**src/rtl/mem_ctrl_pkg.sv**
```systemverilog
// mem_ctrl_pkg: op codes, FSM state encodings and length limits shared by mem_ctrl.
package mem_ctrl_pkg;
   localparam logic [1:0] OP_LOAD  = 2'b00;
   localparam logic [1:0] OP_STORE = 2'b01;
   localparam logic [1:0] OP_COPY  = 2'b10;
   localparam logic [1:0] OP_FILL  = 2'b11;
   localparam logic [1:0] ST_IDLE = 2'd0;
   localparam logic [1:0] ST_RD   = 2'd1;
   localparam logic [1:0] ST_WR   = 2'd2;
   localparam logic [1:0] ST_RESP = 2'd3;
   localparam int ADDR_W_DEF = 4;
   localparam int MAX_LEN = 1 << ADDR_W_DEF;
   function automatic int max_len(input int aw);
      return 1 << aw;
   endfunction
endpackage

```
**src/rtl/mem_ctrl.sv**
```systemverilog
// mem_ctrl: command-driven LOAD/STORE/COPY/FILL sequencer for a single-port data memory.
// FILL is built only when MEM_CTRL_FILL_EN is defined; otherwise op 11 is rejected with rsp_err.
module mem_ctrl
   import mem_ctrl_pkg::*;
#(
   parameter int ADDR_W = 4,
   parameter int DATA_W = 8
) (
   input  logic              clk,
   input  logic              rst,
   input  logic              cmd_valid,
   output logic              cmd_ready,
   input  logic [1:0]        cmd_op,
   input  logic [ADDR_W-1:0] cmd_addr,
   input  logic [ADDR_W-1:0] cmd_src,
   input  logic [ADDR_W:0]   cmd_len,
   input  logic [DATA_W-1:0] cmd_wdata,
   output logic              rsp_valid,
   output logic [DATA_W-1:0] rsp_data,
   output logic              rsp_err,
   output logic              busy,
   output logic [ADDR_W-1:0] mem_addr,
   output logic [DATA_W-1:0] mem_wdata,
   output logic              mem_write,
   input  logic [DATA_W-1:0] mem_rdata
);
   localparam int LW = ADDR_W + 1;
   localparam logic [ADDR_W:0] LEN_MAX = LW'(max_len(ADDR_W));
   logic [1:0] state, op;
   logic [ADDR_W-1:0] src, dst;
   logic [ADDR_W:0] cnt;
   logic len_bad, len_zero, last;
   assign cmd_ready = state == ST_IDLE && !rst;
   assign busy      = state != ST_IDLE;
   assign rsp_valid = state == ST_RESP;
   assign mem_write = state == ST_WR;
   assign len_bad   = cmd_len > LEN_MAX;
   assign len_zero  = cmd_len == '0;
   assign last      = cnt == LW'(1);
   // src/dst always point at the next address to read/write; mem_wdata doubles as the COPY data register
   always_ff @(posedge clk or posedge rst)
      if (rst) begin
         state     <= ST_IDLE;
         op        <= OP_LOAD;
         src       <= '0;
         dst       <= '0;
         cnt       <= '0;
         mem_addr  <= '0;
         mem_wdata <= '0;
         rsp_data  <= '0;
         rsp_err   <= 1'b0;
      end else
         case (state)
            ST_IDLE: if (cmd_valid) begin
               op  <= cmd_op;
               cnt <= LW'(1);
               case (cmd_op)
                  OP_LOAD: begin
                     mem_addr <= cmd_addr;
                     state    <= ST_RD;
                  end
                  OP_STORE: begin
                     mem_addr  <= cmd_addr;
                     mem_wdata <= cmd_wdata;
                     state     <= ST_WR;
                  end
                  OP_COPY:
                     if (len_bad || len_zero) begin
                        rsp_data <= '0;
                        rsp_err  <= len_bad;
                        state    <= ST_RESP;
                     end else begin
                        mem_addr <= cmd_src;
                        src      <= cmd_src + 1'b1;
                        dst      <= cmd_addr;
                        cnt      <= cmd_len;
                        state    <= ST_RD;
                     end
`ifdef MEM_CTRL_FILL_EN
                  default:
                     if (len_bad || len_zero) begin
                        rsp_data <= '0;
                        rsp_err  <= len_bad;
                        state    <= ST_RESP;
                     end else begin
                        mem_addr  <= cmd_addr;
                        mem_wdata <= cmd_wdata;
                        dst       <= cmd_addr + 1'b1;
                        cnt       <= cmd_len;
                        state     <= ST_WR;
                     end
`else
                  default: begin
                     rsp_data <= '0;
                     rsp_err  <= 1'b1;
                     state    <= ST_RESP;
                  end
`endif
               endcase
            end
            ST_RD: begin
               mem_wdata <= mem_rdata;
               if (op == OP_LOAD) begin
                  rsp_data <= mem_rdata;
                  rsp_err  <= 1'b0;
                  state    <= ST_RESP;
               end else begin
                  mem_addr <= dst;
                  dst      <= dst + 1'b1;
                  state    <= ST_WR;
               end
            end
            ST_WR:
               if (last) begin
                  rsp_data <= mem_wdata;
                  rsp_err  <= 1'b0;
                  state    <= ST_RESP;
               end else begin
                  cnt <= cnt - LW'(1);
                  if (op == OP_COPY) begin
                     mem_addr <= src;
                     src      <= src + 1'b1;
                     state    <= ST_RD;
                  end else begin
                     mem_addr <= dst;
                     dst      <= dst + 1'b1;
                  end
               end
            default: state <= ST_IDLE;
         endcase
endmodule

```
**config.mk**
```make
export PLATFORM = asap7
export DESIGN_NAME = mem_ctrl
export DESIGN_NICKNAME = d
export VERILOG_FILES = /design/src/rtl/mem_ctrl_pkg.sv /design/src/rtl/mem_ctrl.sv
export SDC_FILE = /design/constraint.sdc
export NUM_CORES = 1
export LEC_CHECK = 0
export BUFFER_PORTS_ARGS = -buffer_cell BUFx2_ASAP7_75t_R
export CAP_MARGIN = 20
export CORE_MARGIN = 1
export CORE_UTILIZATION = 30
export CORNER = WC
export CTS_CLUSTER_SIZE = 12
export DETAILED_ROUTE_END_ITERATION = 8
export SETUP_SLACK_MARGIN = 40.0
export SLEW_MARGIN = 40
export SYNTH_ARGS = -nofsm -noshare
export SYNTH_HDL_FRONTEND = slang
export SYNTH_SLANG_ARGS = --single-unit
```
**constraint.sdc**
```tcl
# times in ps, capacitances in fF
create_clock -name clk -period 860 [get_ports clk]
set_clock_uncertainty 20 [all_clocks]
set_input_delay 86 -clock clk [delete_from_list [all_inputs] [get_ports clk]]
set_output_delay 86 -clock clk [all_outputs]
set_load 2 [all_outputs]
```
==> results.sh, run 1 <==
export IMPL_status="completed"
export IMPL_grt_ovfl_total=0
export IMPL_hold_viol_final=0
export IMPL_hpwl_um=658
export IMPL_synth_cell_area_um2=37.4
export IMPL_cts_inserted_buffers=5
export IMPL_grt_pass1_vias=2724
export IMPL_grtUsageTotal_pct=5.83
export IMPL_r2r_slack_ps=304
export IMPL_io_pins=59
export IMPL_synth_seq_area_share_pct=38.5
export IMPL_drv_slew=0
export IMPL_cts_resized=0
export IMPL_dieArea_um2=173
export IMPL_worst_ep_required_time_ps=891
export IMPL_path_cells="BUFx3, INVx2, NAND2x1, BUFx2, NAND2x1, AO221x1, OA211x2, AOI21x1"
export IMPL_fin_crit_ps=556
export IMPL_synthXorXnorAreaFrac_pct=2.18
export IMPL_io_buffer_count=58
export IMPL_post_cts_setup_buffer_count=0
export IMPL_synth_cells=286
export IMPL_leakagePower_uw=0.407
export IMPL_clock_fmax_mhz=1800
export IMPL_synth_warnings=1
export IMPL_n_antenna_cell=0
export IMPL_ff2ff_path_depth=8
export IMPL_cts_root_buf="BUFx4"
export IMPL_wl_um=834
export IMPL_globalplace_congestion=0.555
export IMPL_finalCritPeriodShare_pct=64.7
export IMPL_cts_tree="done"
export IMPL_start_util_pct=30.4
export IMPL_rr_startpoint="state[1]"
export IMPL_synth_compound_area_share_pct=34.0
export IMPL_powerDensity_nw_per_um2=6970
export IMPL_synthAdderAreaFrac_pct=0
export IMPL_synth_comb_area_leader="compound AO/OA/AOI/OAI gates"
export IMPL_rsz0062_at_grt="false"
export IMPL_clkSlewWorstSetupHoldPaths_ps=39
export IMPL_die_y_um=13.2
export IMPL_start_kind="flop"
export IMPL_crit_slowest_cell="DFFASRHQNx1"
export IMPL_min_path_cells=3
export IMPL_final_setup_viol_count=0
export IMPL_firstDrtPassIters=4
export IMPL_rows=41
export IMPL_grt_pass1_wl_mm=1.33
export IMPL_vias=3007
export IMPL_arrival_ps=588
export IMPL_drtAntennaViolNets=0
export IMPL_ir_worst_vdd_mv=2.61
export IMPL_cpPeakStageDelay_ps=115
export IMPL_cts_hold_buf=1
export IMPL_cp_top_family="buffers and inverters"
export IMPL_tightest_slew_ps=169
export IMPL_path_depth=8
export IMPL_syn_area_per_cell_um2=0.131
export IMPL_grt_max_degree=27
export IMPL_holdCritPathClass="input pin to flop"
export IMPL_cts_htree_levels=2
export IMPL_die_x_um=13.2
export IMPL_route_detailed_drc=0
export IMPL_drive_gt1_share_pct=37.1
export IMPL_yosys_area_share_simple_pct=14.6
export IMPL_slew_headroom_pct=47.1
export IMPL_worst_path_buf_inv=3
export IMPL_drv_cap=0
export IMPL_layout_nets=418
export IMPL_initialDrtViolationCount=94
export IMPL_clockBufferDepth=2
export IMPL_post_place_ws_ps=270
export IMPL_syn_to_final_growth_pct=22.8
export IMPL_fillers=634
export IMPL_worstSetupPathType="flop to flop"
export IMPL_critPathCaptureType="flop"
export IMPL_reg2reg_to="mem_addr[0]"
export IMPL_ys_types=34
export IMPL_hold_end="dst[1]"
export IMPL_cpMostUsedCell="NAND2x1"
export IMPL_finalSetupTns_ps=0
export IMPL_via_per_inst=6.44
export IMPL_synth_seq_cells=38
export IMPL_hold_slack_ps=20.1
export IMPL_wire_per_inst_um=1.79
export IMPL_min_delay_start="cmd_addr[1]"
export IMPL_cts_sinks=38
export IMPL_setup_ws_ps=304
export IMPL_core_um2=123
export IMPL_crit_fanout=21
export IMPL_clock_latency_ps=82
==> registers in the layout (all words and copies together), names as in the netlist, 2 cells and up <==
signal	flops
cnt	5
rsp_data	8
mem_wdata	8
dst	4
src	4
op	2
state	2
mem_addr	4
==> cell families (layout without fill, tap and decap cells) <==
family | after synthesis | count (layout)
AOI/OAI and AO/OA | 113 | 113
xor gates and xnor gates | 5 | 5
buffers and inverters | 69 | 131
DFF | 38 | 38
other | 1 | 38
and+or+nand+nor | 60 | 60
==> worst min-delay path: cells and delay by family <==
family	cells	cell delay, ps
buffers and inverters	1	27
AO/OA/AOI/OAI	2	33
==> area by class of cell <==
class | instances | area (um2) | share of cell area (%)
Clock buffer | 5 | 0.510 | 1.11
Tie cell | 38 | 1.66 | 3.62
Tap cell | 82 | 2.39 | 5.20
Timing Repair Buffer | 67 | 5.15 | 11.2
Sequential cell | 38 | 14.4 | 31.3
Multi-Input combinational cell | 178 | 19.0 | 41.4
Inverter | 56 | 2.55 | 5.55
Clock inverter | 3 | 0.248 | 0.539
==> cells in the mapped netlist <==
cell type / count / share of area (%)
OA222x2: 3 / 1.4
AND2x4: 1 / 0.39
OR4x1: 3 / 0.82
AOI221x1: 1 / 0.55
XNOR2x1: 1 / 0.47
OA21x2: 20 / 5.5
BUFx3: 5 / 1.2
NOR2x1: 4 / 0.93
AND3x1: 7 / 1.6
OR3x1: 7 / 1.6
AND5x1: 1 / 0.31
AND2x2: 12 / 2.8
AO21x1: 24 / 5.6
AOI22x1: 3 / 1.2
INVx1: 53 / 6.2
OA33x2: 1 / 0.39
AO32x1: 6 / 1.9
NAND3x1: 1 / 0.43
DFFASRHQNx1: 38 / 38
AO22x1: 2 / 0.70
OAI22x1: 2 / 0.78
INVx5: 1 / 0.27
OA211x2: 23 / 7.2
NAND2x1: 23 / 5.4
AO221x1: 3 / 1.2
TIEHIx1: 1 / 0.12
XOR2x2: 2 / 0.86
BUFx12f: 2 / 1.4
INVx2: 2 / 0.31
BUFx2: 6 / 1.2
OR5x1: 1 / 0.31
OAI21x1: 5 / 1.6
XNOR2x2: 2 / 0.86
AOI21x1: 20 / 6.2
==> cell usage in the layout (no fill, tap or decap), drive strengths merged <==
master / instances
AND2: 13
AND3: 7
AND5: 1
AO21: 24
AO22: 2
AO221: 3
AO32: 6
AOI21: 20
AOI22: 3
AOI221: 1
BUF: 72
DFFASRHQN: 38
INV: 59
NAND2: 23
NAND3: 1
NOR2: 4
OA21: 20
OA211: 23
OA222: 3
OA33: 1
OAI21: 5
OAI22: 2
OR3: 7
OR4: 3
OR5: 1
TIEHI: 38
XNOR2: 3
XOR2: 2
==> report_power, final <==
group	total, uW	switching, uW	internal [uW]
Combinational	199	102	97.3
Sequential	96.2	21.6	74.5
Clock	24.6	15.0	9.62
Total	320	138	181
==> per-stage QoR <==
stage	cells	total power [uW]	util [%]	cell area [um2]
after detailed placement	454	295	36.2	44.6
after global routing	467	335	37.3	46.0
final	467	320	37.3	46.0
after global placement	452	292	36.1	44.4
after CTS	463	319	36.9	45.4
after floorplan	323	267	-	39.0
==> per-layer routing <==
metal	vias to the layer above	wire (um)	global-route usage (%)
M7	-	0	0
M6	0	0	0
M5	0	35	1.93
M4	33	74	1.89
M3	174	369	10.4
M2	1655	354	14.6
M1	1145	-	-
==> worst max-delay path by stage <==
stage	from	end	slack [ps]
2_1_floorplan	state[0]	dst[0]	392
3_3_place_gp	state[1]	rsp_data[3]	262
3_5_place_dp	state[1]	rsp_data[0]	270
4_1_cts	state[1]	rsp_data[6]	265
5_1_grt	state[1]	mem_addr[0]	289
6_report	state[1]	mem_addr[0]	304
Note: power is estimated with default switching activity, not from simulation.
==> run 2: changes to the inputs <==
==> constraint.sdc (replaced) <==
# times in ps, capacitances in fF
create_clock -name clk -period 560 [get_ports clk]
set_clock_uncertainty 20 [all_clocks]
set_input_delay 56 -clock clk [delete_from_list [all_inputs] [get_ports clk]]
set_output_delay 56 -clock clk [all_outputs]
set_load 2 [all_outputs]
==> run 2 against run 1 <==
  * Final cell count rose by 0.86%
  * Wire length rose by 1.6%
  * Largest power group unchanged
  * Worst setup slack got worse by 240 ps
  * Worst hold slack got worse by 16 ps
  * Via count rose by 1.5%
==> results.sh, run 2 (synthesis gave the netlist of run 1 again) <==
export IMPL_cts_inserted_buffers=5
export IMPL_status="completed"
export IMPL_cpMostUsedCell="OA211x2"
export IMPL_final_setup_viol_count=0
export IMPL_reg2reg_to="dst[0]"
export IMPL_worstSetupStartpoint="state[0]"
export IMPL_layout_nets=422
export IMPL_worst_path_buf_inv=2
export IMPL_r2r_slack_ps=64
export IMPL_grt_max_degree=33
export IMPL_hold_viol_final=0
export IMPL_critical_path_endpoint="dst[0]"
export IMPL_cts_resized=0
export IMPL_io_buffer_count=58
export IMPL_crit_fanout=11
export IMPL_path_depth=7
export IMPL_grt_ovfl_total=0
export IMPL_initialDrtViolationCount=65
export IMPL_cts_tree="done"
export IMPL_rows=41
export IMPL_drv_slew=0
export IMPL_leakagePower_uw=0.405
export IMPL_via_per_inst=6.48
export IMPL_syn_to_final_growth_pct=23.0
export IMPL_grt_pass1_vias=2752
export IMPL_ir_worst_vdd_mv=3.77
export IMPL_cpPeakStageDelay_ps=96
export IMPL_die_y_um=13.2
export IMPL_rr_startpoint="state[0]"
export IMPL_wl_um=847
export IMPL_grtUsageTotal_pct=6.01
export IMPL_ff2ff_path_depth=7
export IMPL_fin_crit_ps=496
export IMPL_cts_sinks=38
export IMPL_arrival_ps=529
export IMPL_stdcell_count=471
export IMPL_finalCritPeriodShare_pct=88.5
export IMPL_layout_common_cells="BUFx2, INVx1, DFFASRHQNx1, TIEHIx1, AO21x1"
export IMPL_firstDrtPassIters=4
export IMPL_core_um2=123
export IMPL_tightest_slew_ps=157
export IMPL_cp_top_family="simple AND/OR/NAND/NOR gates"
export IMPL_finalSetupTns_ps=0
export IMPL_setup_ws_ps=64.4
export IMPL_dp_cells=457
export IMPL_cts_root_buf="BUFx4"
export IMPL_holdCritPathClass="input pin to flop"
export IMPL_crit_slowest_cell="DFFASRHQNx1"
export IMPL_n_antenna_cell=0
export IMPL_powerDensity_nw_per_um2=10700
export IMPL_cts_htree_levels=2
export IMPL_drv_cap=0
export IMPL_route_detailed_drc=0
export IMPL_largest_registers="mem_wdata (8), rsp_data (8), cnt (5)"
export IMPL_worst_ep_required_time_ps=594
export IMPL_dieArea_um2=173
export IMPL_wire_per_inst_um=1.80
export IMPL_worstSetupPathType="flop to flop"
export IMPL_total_power_uw=494
export IMPL_clkSlewWorstSetupHoldPaths_ps=39
export IMPL_die_x_um=13.2
export IMPL_vias=3052
export IMPL_drive_gt1_share_pct=37.8
export IMPL_clockBufferDepth=2
export IMPL_start_util_pct=30.4
export IMPL_critPathCaptureType="flop"
export IMPL_clock_fmax_mhz=2020
export IMPL_start_kind="flop"
export IMPL_hpwl_um=654
export IMPL_io_pins=59
export IMPL_grt_pass1_wl_mm=1.37
export IMPL_globalplace_congestion=0.550
export IMPL_slew_headroom_pct=51.0
export IMPL_post_place_ws_ps=56.4
export IMPL_drtAntennaViolNets=0
export IMPL_mostFrequentLayoutCell="BUFx2"
export IMPL_clock_latency_ps=82
export IMPL_path_cells="BUFx2, INVx5, OR4x1, OA211x2, NAND2x1, OR3x1, OA211x2"
export IMPL_rsz0062_at_grt="false"
## run 2: cell types whose count changed in the layout (fill, tap and decap cells not counted)
cell / delta
BUFx6f: -3
BUFx2: +7
## run 2: area by class of cell
cell class	instances	area [um2]
timing repair buffer	71	5.22
tap	82	2.39
sequential	38	14.4
multi-input combinational	178	19.0
inverter	56	2.55
fill	656	77.1
clock buffer	5	0.510
clock inverter	3	0.248
tie	38	1.66
## run 2: worst min path at each step
| stage | endpoint | slack [ps] | start | cells past startpoint |
|---|---|---|---|---|
| floorplan | dst[1] | 47 | cmd_addr[1] | 2 |
| global placement | mem_addr[3] | 53 | rst | 2 |
| detailed placement | dst[1] | 52 | rst | 2 |
| CTS | src[0] | 4 | cmd_src[0] | 3 |
| global route | mem_wdata[2] | 3 | cmd_wdata[2] | 4 |
| finish | src[0] | 4 | cmd_src[0] | 3 |
## run 2: what timing repair did
| item | 4_1_cts | 5_1_grt |
|---|---|---|
| hold buffers | 4 | 0 |
| endpoints found under the setup margin | 0 | 8 |
| endpoints found under the hold margin | 8 | 0 |
| setup buffers | 0 | 2 |
## run 2: where the power goes
part           internal [uW]  leakage (uW)  switching, uW  total [uW]
Clock                   14.8        0.0121           23.1        37.9
Combinational            150         0.298            162         312
Sequential               115        0.0949           29.5         144
## run 2: tightest hold or removal path, cell delays in order
cell     delay, ps
BUFx2           31
AO21x1          33
OAI22x1         14
## run 2: layer usage
layer / vias up / share of wire (%) / wire length [um] / track usage [%]
M1: 1153 / - / - / -
M2: 1657 / 42 / 353 / 15.2
M3: 209 / 44 / 376 / 10.6
M4: 33 / 9.4 / 80 / 1.91
M5: 0 / 4.3 / 36 / 1.93
M6: 0 / 0 / 0 / 0
M7: - / 0 / 0 / 0
## run 2: stage by stage
stage               hold WS, ps  cell area (um2)  util (%)
floorplan                  46.7             39.0         -
global placement           53.2             44.8      36.4
detailed placement         52.2             44.8      36.4
CTS                        3.60             45.9      37.2
global route               2.92             46.0      37.4
finish                     3.73             46.0      37.4
